**src/rtl/sprite_fetch_scheduler_if.sv**
```systemverilog
// Fetch-port bundle between the line timing, the sprite engines and the fetch scheduler.
// The master side is the scheduler; the slave side is the timing generator plus engines.
interface sprite_fetch_scheduler_if #(
  parameter int NUM_REQ = 16
);
  logic [9:0]         CounterX;
  logic [8:0]         CounterY;
  logic [NUM_REQ-1:0] req;
  logic [NUM_REQ-1:0] done;
  logic [NUM_REQ-1:0] gnt;
  logic [3:0]         gnt_idx;
  logic               busy;
  logic [8:0]         line_tag;
  logic               abort;
  logic [7:0]         miss_cnt;

  modport master (
    input  CounterX, CounterY, req, done,
    output gnt, gnt_idx, busy, line_tag, abort, miss_cnt
  );

  modport slave (
    output CounterX, CounterY, req, done,
    input  gnt, gnt_idx, busy, line_tag, abort, miss_cnt
  );
endinterface

```
**src/rtl/sprite_fetch_scheduler.sv**
```systemverilog
// Grants the shared sprite-memory fetch port to one engine at a time inside horizontal blanking.
// Define SPRITE_FETCH_FIXED_PRIO_EN for fixed priority (lowest index wins) instead of round-robin.
module sprite_fetch_scheduler #(
  parameter int NUM_REQ = 16,
  parameter int HACTIVE = 640,
  parameter int HTOTAL  = 800,
  parameter int TIMEOUT = 63
) (
  input logic clk,
  input logic rst,
  sprite_fetch_scheduler_if.master bus
);

  localparam logic [9:0] XOPEN    = 10'(HACTIVE);
  localparam logic [9:0] XLAST    = 10'(HTOTAL - 2);
  localparam logic [9:0] XCLOSE   = 10'(HTOTAL - 1);
  localparam logic [5:0] TMO_LAST = 6'(TIMEOUT - 1);

  typedef enum logic [1:0] {IDLE, ARB, GRANT, GAP} state_t;

  state_t             state;
  logic [NUM_REQ-1:0] served;
  logic [5:0]         tmo;
`ifdef SPRITE_FETCH_FIXED_PRIO_EN
`else
  logic [3:0]         rr;
  logic [3:0]         cand;
`endif

  logic               win;
  logic               win_open;
  logic               win_close;
  logic               done_hit;
  logic               any_elig;
  logic [NUM_REQ-1:0] eligible;
  logic [NUM_REQ-1:0] miss_vec;
  logic [3:0]         winner;
  logic [4:0]         miss_pop;
  logic [8:0]         miss_sum;

  always_comb begin
    win       = (bus.CounterX >= XOPEN) && (bus.CounterX <= XLAST);
    win_open  = (bus.CounterX == XOPEN);
    win_close = (bus.CounterX == XCLOSE);
    done_hit  = (state == GRANT) && bus.done[bus.gnt_idx];
    eligible  = bus.req & ~served;
    // A grant finishing on the closing cycle counts as served, not missed.
    miss_vec  = bus.req & ~served & ~({NUM_REQ{done_hit}} & bus.gnt);
    miss_pop  = '0;
    for (int i = 0; i < NUM_REQ; i++) begin
      miss_pop = miss_pop + 5'(miss_vec[i]);
    end
    miss_sum  = {1'b0, bus.miss_cnt} + {4'b0, miss_pop};

    winner    = '0;
    any_elig  = 1'b0;
`ifdef SPRITE_FETCH_FIXED_PRIO_EN
    for (int i = NUM_REQ - 1; i >= 0; i--) begin
      if (eligible[i]) begin
        winner   = 4'(i);
        any_elig = 1'b1;
      end
    end
`else
    cand = '0;
    // Scan farthest-first so the engine just after rr is the last hit and wins.
    for (int k = NUM_REQ; k >= 1; k--) begin
      cand = rr + 4'(k);
      if (eligible[cand]) begin
        winner   = cand;
        any_elig = 1'b1;
      end
    end
`endif
  end

  always_ff @(posedge clk or posedge rst) begin
    if (rst) begin
      state        <= IDLE;
      served       <= '0;
      tmo          <= '0;
      bus.gnt      <= '0;
      bus.gnt_idx  <= '0;
      bus.busy     <= 1'b0;
      bus.line_tag <= '0;
      bus.abort    <= 1'b0;
      bus.miss_cnt <= '0;
`ifdef SPRITE_FETCH_FIXED_PRIO_EN
`else
      rr           <= '0;
`endif
    end else begin
      bus.abort <= 1'b0;
      if (win_open) begin
        served       <= '0;
        bus.line_tag <= bus.CounterY;
      end
      if (!win) begin
        state    <= IDLE;
        bus.gnt  <= '0;
        bus.busy <= 1'b0;
        if (win_close) begin
          bus.miss_cnt <= miss_sum[8] ? 8'hFF : miss_sum[7:0];
          if (state == GRANT) begin
            if (done_hit) begin
              served[bus.gnt_idx] <= 1'b1;
            end else begin
              bus.abort <= 1'b1;
            end
          end
        end
      end else begin
        unique case (state)
          IDLE: begin
            if (win_open) begin
              state <= ARB;
            end
          end
          ARB: begin
            if (any_elig) begin
              bus.gnt     <= {{(NUM_REQ-1){1'b0}}, 1'b1} << winner;
              bus.gnt_idx <= winner;
              bus.busy    <= 1'b1;
              tmo         <= '0;
`ifdef SPRITE_FETCH_FIXED_PRIO_EN
`else
              rr          <= winner;
`endif
              state       <= GRANT;
            end
          end
          GRANT: begin
            if (done_hit) begin
              bus.gnt             <= '0;
              bus.busy            <= 1'b0;
              served[bus.gnt_idx] <= 1'b1;
              state               <= GAP;
            end else if (tmo == TMO_LAST) begin
              bus.gnt             <= '0;
              bus.busy            <= 1'b0;
              bus.abort           <= 1'b1;
              served[bus.gnt_idx] <= 1'b1;
              state               <= GAP;
            end else begin
              tmo <= tmo + 6'd1;
            end
          end
          GAP: begin
            state <= ARB;
          end
          default: begin
            state <= IDLE;
          end
        endcase
      end
    end
  end

endmodule

```
**src/flat_wrapper.sv**
```systemverilog
// flat-port wrapper written by rule: the top's interface ports become plain ports
module sprite_fetch_scheduler_flat 
#(
  parameter int NUM_REQ = 16,
  parameter int HACTIVE = 640,
  parameter int HTOTAL  = 800,
  parameter int TIMEOUT = 63
)
  (clk, rst, bus_CounterX, bus_CounterY, bus_req, bus_done, bus_gnt, bus_gnt_idx, bus_busy, bus_line_tag, bus_abort, bus_miss_cnt);
  sprite_fetch_scheduler_if #(.NUM_REQ(NUM_REQ)) bus_i ();
  input logic clk;
  input logic rst;
  input wire logic [$bits(bus_i.CounterX)-1:0] bus_CounterX;
  input wire logic [$bits(bus_i.CounterY)-1:0] bus_CounterY;
  input wire logic [$bits(bus_i.req)-1:0] bus_req;
  input wire logic [$bits(bus_i.done)-1:0] bus_done;
  output wire logic [$bits(bus_i.gnt)-1:0] bus_gnt;
  output wire logic [$bits(bus_i.gnt_idx)-1:0] bus_gnt_idx;
  output wire logic [$bits(bus_i.busy)-1:0] bus_busy;
  output wire logic [$bits(bus_i.line_tag)-1:0] bus_line_tag;
  output wire logic [$bits(bus_i.abort)-1:0] bus_abort;
  output wire logic [$bits(bus_i.miss_cnt)-1:0] bus_miss_cnt;
  assign bus_i.CounterX = bus_CounterX;
  assign bus_i.CounterY = bus_CounterY;
  assign bus_i.req = bus_req;
  assign bus_i.done = bus_done;
  assign bus_gnt = bus_i.gnt;
  assign bus_gnt_idx = bus_i.gnt_idx;
  assign bus_busy = bus_i.busy;
  assign bus_line_tag = bus_i.line_tag;
  assign bus_abort = bus_i.abort;
  assign bus_miss_cnt = bus_i.miss_cnt;
  sprite_fetch_scheduler #(.NUM_REQ(NUM_REQ), .HACTIVE(HACTIVE), .HTOTAL(HTOTAL), .TIMEOUT(TIMEOUT)) u_core (.clk(clk), .rst(rst), .bus(bus_i));
endmodule
```
**config.mk**
```make
export PLATFORM = ihp-sg13g2
export DESIGN_NAME = sprite_fetch_scheduler_flat
export DESIGN_NICKNAME = d
export VERILOG_FILES = /design/src/rtl/sprite_fetch_scheduler_if.sv /design/src/rtl/sprite_fetch_scheduler.sv /design/src/flat_wrapper.sv
export SDC_FILE = /design/constraint.sdc
export NUM_CORES = 1
export LEC_CHECK = 0
export ABC_AREA = 1
export BUFFER_PORTS_ARGS = -buffer_cell sg13g2_buf_2
export CELL_PAD_IN_SITES_DETAIL_PLACEMENT = 0
export CELL_PAD_IN_SITES_GLOBAL_PLACEMENT = 1
export CORE_MARGIN = 24
export CORE_UTILIZATION = 44
export DETAILED_ROUTE_END_ITERATION = 8
export GPL_TIMING_DRIVEN = 0
export PLACE_DENSITY = 0.88
export SYNTH_ARGS = -nofsm -noshare
export SYNTH_HDL_FRONTEND = slang
export SYNTH_SLANG_ARGS = --single-unit
```
**constraint.sdc**
```tcl
create_clock -name clk -period 4.3 [get_ports clk]
set_input_delay 0.645 -clock clk [delete_from_list [all_inputs] [get_ports clk]]
set_output_delay 0.645 -clock clk [all_outputs]
set_load 0.03 [all_outputs]
```
==> flow_summary.yaml, run 1 <==
hold_path:
  hold_class: "reg -> reg"
drt:
  num_vias: 5617
  drcViolationCount: 0
  vias_per_cell: 5.90
  drtIter0Drc: 340
  wl_per_cell_microns: 25.0
  wl_mm: 23.8
  drtAntennaViolNets: 0
  drt_first_pass_iters: 4
critical_path:
  slowest_stage: "dfrbpq_1"
  r2r_slack_ns: 0.50
  critPathArrivalTime_ns: 3.98
  end_kind: "register"
  cp_top_family: "simple AND/OR/NAND/NOR gates"
  critPathLaunchType: "register"
  cp.required_ns: 4.48
  cp_common_cell: "nand3_1"
  cp.buffers_inverters: 5
  slowest_delay_ns: 0.24
  critPathKind: "reg -> reg"
  path_max_fanout: 8
global_route:
  metal2_usage_pct: 19.7
  track_usage_pct: 8.30
  grt_first_pass_wirelength_mm: 36.4
  grt_antenna_before_repair: 0
  grt_max_degree: 17
  grtUsagemetal4_pct: 0.103
  gr-usage-metal3_pct: 14.0
  busiest_layer: "Metal2"
  grt.overflow.total: 0
  grt_pass1_vias: 5579
clocking:
  cts_hold_buf: 0
  clk_latency_ns: 0.29
  tritoncts: "built"
  cts_inserted_buffers: 17
  htree_levels: 4
  clk_path_buf_depth: 2
  cts_post_setup_buffers_inserted: 0
  post_cts_resized: 0
  clockRootBuffer: "buf_8"
  clk_pin_slew_worst_paths_ns: 0.03
  clock-sinks: 63
sta:
  hold_viol_final: 0
  drv_fanout: 1
  period_needed_ns: 3.80
  tns_ns: 0
  max_freq_mhz: 263
  final_max_slew_viol_count: 0
  clock_skew_ns: 0.00744
  fin_crit_sh_pct: 88.5
  final-setup-viol-count: 0
  worstMarginPinSlew_ns: 0.411
  rsz0062_at_grt: "no"
  max_slew_margin_pct: 83.6
  holdWs_ns: 0.295
final_layout:
  areaGrowthSynthToFinish_pct: 18.6
  design_area_sq_um: 11400
  drive_gt1_share_pct: 15.5
  fin_util_pct: 53.8
  n_antenna_cell: 0
  fin_nets: 1006
floorplan:
  die_y_microns: 196
  die_area_sq_um: 38300
  boundaryPins: 92
  initial_core_util_pct: 45.3
  core_area_sq_um: 21200
  taps: 0
  fp.dieW_microns: 196
  num_rows: 38
power_and_ir_drop:
  leakagePower_nw: 658
  irDropWorstVdd_v: 0.00293
  cellPowerDensity_nw_per_um2: 309
placed_design:
  dpl_cell_area_sq_um: 10600
  dp_hpwl_mm: 19.7
  io_buffers: 91
  gp_congestion: 0.529
status:
  violations: "fanout limit"
  status: "finished with violations"
synth:
  synth_cells: 815
  synthFlopType: "dfrbpq_1"
  syn_nets: 868
  yosys_warnings: 1
  synth_cell_types: 29
  syn_area_sq_um: 9590
  seq_area_frac_synth_pct: 32.2
  synth-seq-cells: 63
  syn_avg_cell_area_sq_um: 11.8
run:
  cap_violations: 0
## path summary, 6_finish.rpt
kind | startpoint | end | depth (start not counted)
min reg2reg | u_core.tmo[0] | u_core.tmo[1] | 2
max in group asynchronous | rst | u_core.served[10] | 6
max | u_core.bus.gnt_idx[0] | u_core.bus.miss_cnt[6] | 32
min | u_core.tmo[0] | u_core.tmo[1] | 2
min in group asynchronous | rst | u_core.served[3] | 3
max reg2reg | u_core.bus.gnt_idx[0] | u_core.bus.miss_cnt[6] | 32
## cells by family (layout without fill, tap and decap cells)
kind of cell	after synthesis	count (layout)	share of synthesized area (%)
AO/OA/AOI/OAI	167	167	16.9
XOR/XNOR	21	21	3.18
multiplexers	31	31	5.86
AND/OR/NAND/NOR	380	380	32.2
flip-flops	63	63	32.2
buffers and inverters	153	290	9.66
## power by group
group	switching (mW)	internal, mW
logic	1.21	0.644
registers	0.0276	0.849
clock network	0.221	0.556
## cell usage after synthesis, types with 4 or more instances
cell type / n / area share [%]
nor2_1: 106 / 8.0
a21o_1: 10 / 1.3
nand2_2: 12 / 1.4
mux2_1: 31 / 5.9
nor3_1: 9 / 0.85
nand2b_1: 11 / 1.0
nand3_1: 60 / 5.7
xnor2_1: 19 / 2.9
inv_1: 131 / 7.4
nor4_1: 4 / 0.45
dfrbpq_1: 63 / 32
o21ai_1: 84 / 7.9
a21oi_2: 6 / 0.91
buf_1: 14 / 1.1
a21oi_1: 53 / 5.0
nor2b_1: 14 / 1.3
nand4_1: 7 / 0.79
nor2_2: 12 / 1.4
a22oi_1: 11 / 1.2
nand2_1: 134 / 10
## routing by layer
metal | vias up | routed length, microns
Metal5 | - | 0
Metal4 | 0 | 935
Metal3 | 97 | 11200
Metal2 | 2556 | 11700
Metal1 | 2964 | -
## tightest hold or removal path, cell delays in order (launching register included)
cell and delay, ns:
dfrbpq_1 0.17, nand3_1 0.04, o21ai_1 0.04
## cells in the final DEF, fill, tap and decap left out
master / count
nor3_1: 9
xnor2_1: 19
buf_16: 16
and2_1: 3
nand3b_1: 3
a21oi_1: 53
nor2_1: 106
nor4_1: 4
buf_1: 42
inv_1: 132
nand2_1: 134
o21ai_1: 84
dfrbpq_1: 63
xor2_1: 2
buf_8: 3
mux2_1: 31
or2_1: 3
nor2b_1: 14
nand3_1: 60
nor2_2: 12
buf_4: 3
nand2b_1: 11
nand2_2: 12
a221oi_1: 3
buf_2: 91
nand4_1: 7
inv_2: 3
a21oi_2: 6
a21o_1: 10
nor2b_2: 2
a22oi_1: 11
## flip-flops by register name, indices dropped and copies added, names as in the netlist
| register | cells |
|---|---|
| u_core.bus.abort | 1 |
| u_core.bus.gnt | 16 |
| u_core.state | 2 |
| u_core.bus.line_tag | 9 |
| u_core.tmo | 6 |
| u_core.bus.busy | 1 |
| u_core.bus.miss_cnt | 8 |
| u_core.bus.gnt_idx | 4 |
| u_core.served | 16 |
## through the flow
| step | worst slack [ns] | power [mW] | instances |
|---|---|---|---|
| finish | 0.496 | 3.51 | 952 |
| global route | 0.0658 | 3.76 | 952 |
| CTS | 0.438 | 3.49 | 951 |
| detailed placement | 0.437 | 2.70 | 933 |
| global placement | 0.574 | 2.67 | 906 |
| floorplan | 1.02 | 2.26 | 815 |
## final cells by class
| class | count | area, sq um |
|---|---|---|
| Sequential cell | 63 | 3090 |
| Clock inverter | 1 | 5.44 |
| Clock buffer | 17 | 749 |
| Fill cell | 1310 | 9790 |
| Timing Repair Buffer | 119 | 1030 |
| Buffer | 19 | 192 |
| Inverter | 134 | 735 |
| Multi-Input combinational cell | 599 | 5580 |
Power figures use the tool's default switching activity.
==> run 2: changes to the inputs <==
--- a/config.mk
+++ b/config.mk
@@ -13,7 +13,8 @@
 export CORE_UTILIZATION = 44
 export DETAILED_ROUTE_END_ITERATION = 8
 export GPL_TIMING_DRIVEN = 0
-export PLACE_DENSITY = 0.88
+export PLACE_DENSITY = 0.93
+export RECOVER_POWER = 25
 export SYNTH_ARGS = -nofsm -noshare
 export SYNTH_HDL_FRONTEND = slang
 export SYNTH_SLANG_ARGS = --single-unit
==> run 2 against run 1 <==
The run still ends with fanout limit unresolved. Worst setup slack worse by 0.033 ns. Critical endpoint unchanged. Utilization is 0.12 points lower. Sequential share of layout area increased by 0.061 points. Cell count is 0.32% lower. Count of clock-buffer cells in the layout is the same. Via count increased by 0.11%. Sequential power hardly changed. Combinational power is essentially flat. Die area did not move. Power is 0.60% lower.
==> flow_summary.yaml, run 2 (same netlist as run 1, synthesis figures left out) <==
status:
  status: "finished with violations"
  violations: "fanout limit"
sta:
  final-setup-viol-count: 0
  max_freq_mhz: 261
  fin_crit_sh_pct: 89.2
  final_max_slew_viol_count: 0
  postLayoutSetupSlackWorst_ns: 0.463
  worstMarginPinSlew_ns: 0.396
  period_needed_ns: 3.84
  tns_ns: 0
  drv_fanout: 1
  hold_viol_final: 0
  rsz0062_at_grt: "no"
  max_slew_margin_pct: 84.2
  clock_skew_ns: 0.0114
  holdWs_ns: 0.297
final_layout:
  fin_nets: 1003
  final_common_cell: "nand2_1"
  drive_gt1_share_pct: 15.4
  fill_cells: 1310
  multi_input_area_sq_um: 5580
  fin_util_pct: 53.6
  areaGrowthSynthToFinish_pct: 18.3
  reg.largest.list: "u_core.bus.gnt: 16 flops, u_core.served: 16 flops, u_core.bus.line_tag: 9 flops"
  seqCellArea_sq_um: 3090
  n_antenna_cell: 0
  design_area_sq_um: 11400
  layout_common_cells: "134 x nand2_1, 132 x inv_1, 106 x nor2_1, 89 x buf_2, 84 x o21ai_1"
power_and_ir_drop:
  irDropWorstVdd_v: 0.00584
  leakagePower_nw: 663
  cellPowerDensity_nw_per_um2: 308
clocking:
  clk_latency_ns: 0.29
  htree_levels: 4
  clockRootBuffer: "buf_8"
  clk_pin_slew_worst_paths_ns: 0.03
  cts_post_setup_buffers_inserted: 0
  cts_inserted_buffers: 17
  tritoncts: "built"
  post_cts_resized: 0
  cts_hold_buf: 0
  clock-sinks: 63
  clk_path_buf_depth: 2
run:
  cap_violations: 0
hold_path:
  min_from: "u_core.tmo[5]"
  hold_class: "reg -> reg"
critical_path:
  end_kind: "register"
  critPathLaunchType: "register"
  slowest_delay_ns: 0.25
  startpoint: "u_core.bus.gnt_idx[0]"
  critPathKind: "reg -> reg"
  cp_common_cell: "nand3_1"
  cp.required_ns: 4.47
  slowest_stage: "dfrbpq_1"
  critPathArrivalTime_ns: 4.01
  path_max_fanout: 8
  r2r-start: "u_core.bus.gnt_idx[0]"
drt:
  drcViolationCount: 0
  vias_per_cell: 5.93
  wl_per_cell_microns: 25.2
  drtIter0Drc: 417
  drtAntennaViolNets: 0
  num_vias: 5623
  wl_mm: 23.9
  drt_first_pass_iters: 4
floorplan:
  boundaryPins: 92
  die_area_sq_um: 38300
  die_y_microns: 196
  initial_core_util_pct: 45.3
  taps: 0
  core_area_sq_um: 21200
  fp.dieW_microns: 196
  num_rows: 38
global_route:
  grt.overflow.total: 0
  grt_max_degree: 17
  track_usage_pct: 8.32
  grt_pass1_vias: 5481
  grt_antenna_before_repair: 0
  grt_first_pass_wirelength_mm: 36.5
placed_design:
  gp_congestion: 0.516
  io_buffers: 91
  dp_hpwl_mm: 19.9
  dpl_cell_area_sq_um: 10600
  pre_cts_ws_ns: 0.429
run 2: area by class of cell:
class,count,share of cell area (%)
Timing Repair Buffer,116,8.84
Buffer,19,1.69
Clock inverter,1,0.0479
Sequential cell,63,27.2
Clock buffer,17,6.60
Inverter,134,6.47
Multi-Input combinational cell,599,49.2
run 2: power by group:
| part | total (mW) | internal [mW] | switching [mW] |
|---|---|---|---|
| Sequential | 0.877 | 0.849 | 0.0282 |
| Clock | 0.771 | 0.556 | 0.215 |
| Combinational | 1.84 | 0.642 | 1.20 |
run 2: worst max-delay path: cells and delay by family (launching register included):
kind	cells	cell delay [ns]
AO/OA/AOI/OAI	4	0.55
XOR/XNOR	2	0.33
buffers and inverters	5	0.64
flip-flops	1	0.25
AND/OR/NAND/NOR	21	1.96
run 2: metrics by stage:
| stage | power (mW) | cells |
|---|---|---|
| finish | 3.49 | 949 |
| global route | 3.73 | 949 |
| CTS | 3.47 | 949 |
| detailed placement | 2.69 | 931 |
| global placement | 2.65 | 906 |
| floorplan | 2.26 | 815 |
run 2: layer usage:
metal	track usage (%)	share of wire (%)	wire, microns
Metal3	13.4	45	10700
Metal4	0.0229	4.1	990
Metal2	20.5	51	12200
Metal5	0.0723	0.17	40
run 2: worst paths after layout:
path | to | depth (start not counted) | slack (ns)
worst max-delay path | u_core.bus.miss_cnt[6] | 32 | 0.46
worst min-delay path | u_core.tmo[5] | 2 | 0.30
worst max register to register | u_core.bus.miss_cnt[6] | 32 | 0.46
worst min register to register | u_core.tmo[5] | 2 | 0.30
max in group asynchronous | u_core.bus.gnt[8] | 5 | 2.79
min in group asynchronous | u_core.served[13] | 2 | 0.64
==> run 3: changes to the inputs <==
--- a/config.mk
+++ b/config.mk
@@ -5,12 +5,11 @@
 export SDC_FILE = /design/constraint.sdc
 export NUM_CORES = 1
 export LEC_CHECK = 0
-export ABC_AREA = 1
 export BUFFER_PORTS_ARGS = -buffer_cell sg13g2_buf_2
 export CELL_PAD_IN_SITES_DETAIL_PLACEMENT = 0
 export CELL_PAD_IN_SITES_GLOBAL_PLACEMENT = 1
 export CORE_MARGIN = 24
-export CORE_UTILIZATION = 44
+export CORE_UTILIZATION = 46
 export DETAILED_ROUTE_END_ITERATION = 8
 export GPL_TIMING_DRIVEN = 0
 export PLACE_DENSITY = 0.93
==> run 3 against run 2 <==
The flow still finishes with violations (fanout limit). Sequential share of layout area down 2.7 points. Non-clock buffer count up 58. Sequential power down 9.0%. Utilization up 2.7 points. Synthesized area up 11%. Clock power down 0.6%. Cell area up 11%. Synthesized cell count down 2.1%. Fmax down 2.6%. First-iteration DRC count down 5.8%. Combinational power down 85%. Critical path depth down 5. Critical endpoint is now u_core.bus.miss_cnt[4]. Largest cell class unchanged. Highest routed layer unchanged.
==> flow_summary.yaml, run 3 <==
final_layout:
  final_common_cell: "nand2_1"
  areaGrowthSynthToFinish_pct: 18.2
  layout_common_cells: "117 x nand2_1, 110 x o21ai_1, 97 x buf_2, 87 x buf_1, 65 x nor2_1"
  n_antenna_cell: 0
  reg.largest.list: "u_core.bus.gnt: 16 flops, u_core.served: 16 flops, u_core.bus.line_tag: 9 flops"
  drive_gt1_share_pct: 13.5
  final_cell_count_no_fill: 955
  fin_nets: 1009
critical_path:
  critPathLaunchType: "register"
  end_kind: "register"
  r2r-start: "u_core.bus.gnt_idx[1]"
  reg2reg_to: "u_core.bus.miss_cnt[4]"
  cp.required_ns: 4.47
  critPathKind: "reg -> reg"
  critPathArrivalTime_ns: 4.11
  r2r_slack_ns: 0.36
  reg2regPathDepth: 27
  startpoint: "u_core.bus.gnt_idx[1]"
  path_max_fanout: 8
drt:
  wl_mm: 27.7
  drt_first_pass_iters: 4
  vias_per_cell: 6.61
  drtIter0Drc: 393
  num_vias: 6312
  drcViolationCount: 0
  drtAntennaViolNets: 0
  wl_per_cell_microns: 29.0
placed_design:
  dp_hpwl_mm: 22.5
  io_buffers: 91
  place_inst: 928
  gp_congestion: 0.534
floorplan:
  die_area_sq_um: 40200
  fp.dieW_microns: 200
  num_rows: 39
  die_y_microns: 200
  initial_core_util_pct: 47.6
  taps: 0
  boundaryPins: 92
  core_area_sq_um: 22400
clocking:
  clock-sinks: 63
  clk_path_buf_depth: 2
  cts_hold_buf: 0
  htree_levels: 4
  tritoncts: "built"
  clk_pin_slew_worst_paths_ns: 0.03
  cts_inserted_buffers: 17
  clockRootBuffer: "buf_8"
  clk_latency_ns: 0.29
power_and_ir_drop:
  clkPwrFrac_pct: 41.8
  power.switching_uw: 366
  swShare_pct: 20.0
  finalPower_mw: 1.83
  cellPowerDensity_nw_per_um2: 145
  p_int_mw: 1.46
  irDropWorstVdd_v: 0.0108
  pwr-share-comb_pct: 14.6
  p_seq_share_pct: 43.6
  leakagePower_nw: 681
synth:
  synth-seq-cells: 63
  synth_cell_types: 33
  syn_avg_cell_area_sq_um: 13.4
  seq_area_frac_synth_pct: 28.9
  synth_cells: 798
  syn_nets: 851
  yosys_warnings: 1
  synth_area_leaders: "dfrbpq_1 29%, o21ai_1 9.3%, nand2_1 7.9%"
  yosysMostFrequentCell: "nand2_1"
  yosysTopAreaCellShare_pct: 28.9
  netlist_top_cells_count: "117 x nand2_1, 110 x o21ai_1, 65 x nor2_1"
  syn_area_sq_um: 10700
  synthFlopType: "dfrbpq_1"
  yosysTopAreaCell: "dfrbpq_1"
run:
  cap_violations: 0
hold_path:
  min_from: "u_core.served[13]"
  hold_class: "reg -> reg"
  hold_path_end: "u_core.served[13]"
  hold_depth: 2
global_route:
  grt_first_pass_wirelength_mm: 42.4
  grt_pass1_vias: 6348
  grt.overflow.total: 0
  grt_max_degree: 17
  track_usage_pct: 9.20
  grt_antenna_before_repair: 0
sta:
  final-setup-viol-count: 0
  hold_viol_final: 0
  worstMarginPinSlew_ns: 0.450
  max_freq_mhz: 254
  rsz0062_at_grt: "no"
  fin_crit_sh_pct: 91.6
  max_slew_margin_pct: 82.0
  drv_fanout: 1
  final_max_slew_viol_count: 0
  clock_skew_ns: 0.00265
  period_needed_ns: 3.94
status:
  status: "finished with violations"
  violations: "fanout limit"
## run 3: how the worst max path moves through the flow
stage | slack (ns) | depth (start not counted) | to
after global routing | 0.1 | 28 | u_core.bus.miss_cnt[5]
after detailed placement | -0.14 | 23 | u_core.bus.miss_cnt[0]
after CTS | 0.07 | 26 | u_core.bus.miss_cnt[4]
after global placement | 0.13 | 21 | u_core.bus.miss_cnt[0]
final | 0.36 | 27 | u_core.bus.miss_cnt[4]
after floorplan | 0.78 | 20 | u_core.bus.miss_cnt[4]
## run 3: layout make-up
cell class	count	area, sq um
buffer	54	515
clock buffer	17	749
clock inverter	1	5.44
fill	1289	9800
inverter	37	203
multi-input combinational	644	6880
sequential	63	3090
timing repair buffer	139	1190
## run 3: per-stage QoR
step	worst slack (ns)	utilization, %	instance area (sq um)	hold slack, ns	TNS, ns
after floorplan	0.776	-	10700	0.260	0
final	0.359	56.3	12600	0.292	0
after detailed placement	-0.137	52.6	11800	0.282	-0.535
after global routing	0.0967	56.3	12600	0.315	0
after global placement	0.132	51.3	11500	0.271	0
after CTS	0.0689	56.1	12600	0.293	0
## run 3: cells by family after synthesis
logic type	synth area share (%)
and+or+nand+nor	28.2
AOI/OAI and AO/OA	19.0
buffers and inverters	6.72
DFF	28.9
muxes	13.4
xor gates and xnor gates	3.80
## run 3: power groups by stage
stage	Sequential (mW)	Clock, mW	Combinational (mW)
6_report	0.798	0.766	0.267
2_1_floorplan	0.810	0	0.184
3_3_place_gp	0.807	0	0.246
3_5_place_dp	0.805	0	0.254
5_1_grt	0.798	0.796	0.291
4_1_cts	0.798	0.772	0.257
## run 3: layer usage
metal	up-vias	wire (microns)	track usage, %
Metal2	2926	13300	21.6
Metal5	-	12	0
Metal3	217	13000	15.6
Metal1	3167	-	-
Metal4	2	1340	0.256
## run 3: critical path, stage by stage (launching register included)
cell and delay, ns:
dfrbpq_1 0.23, buf_16 0.11, buf_16 0.07, buf_2 0.15, mux2_1 0.19, nor2_1 0.07
or4_1 0.12, buf_4 0.12, a21o_1 0.13, buf_4 0.11, buf_1 0.20, mux2_1 0.24
xor2_1 0.16, a21oi_1 0.09, nor4_2 0.15, buf_2 0.13, xnor2_1 0.18, a21oi_1 0.11
or3_1 0.16, buf_4 0.09, xnor2_1 0.11, xnor2_1 0.14, o21ai_1 0.15, a22oi_1 0.09
o21ai_1 0.11, buf_2 0.12, and2_1 0.13, mux2_1 0.18
## run 3: what timing repair did
action                                  in CTS  in global routing
pin swaps                                    2                  2
resized for setup                            0                  1
endpoints found under the setup margin       5                  8
setup buffers                                3                  6
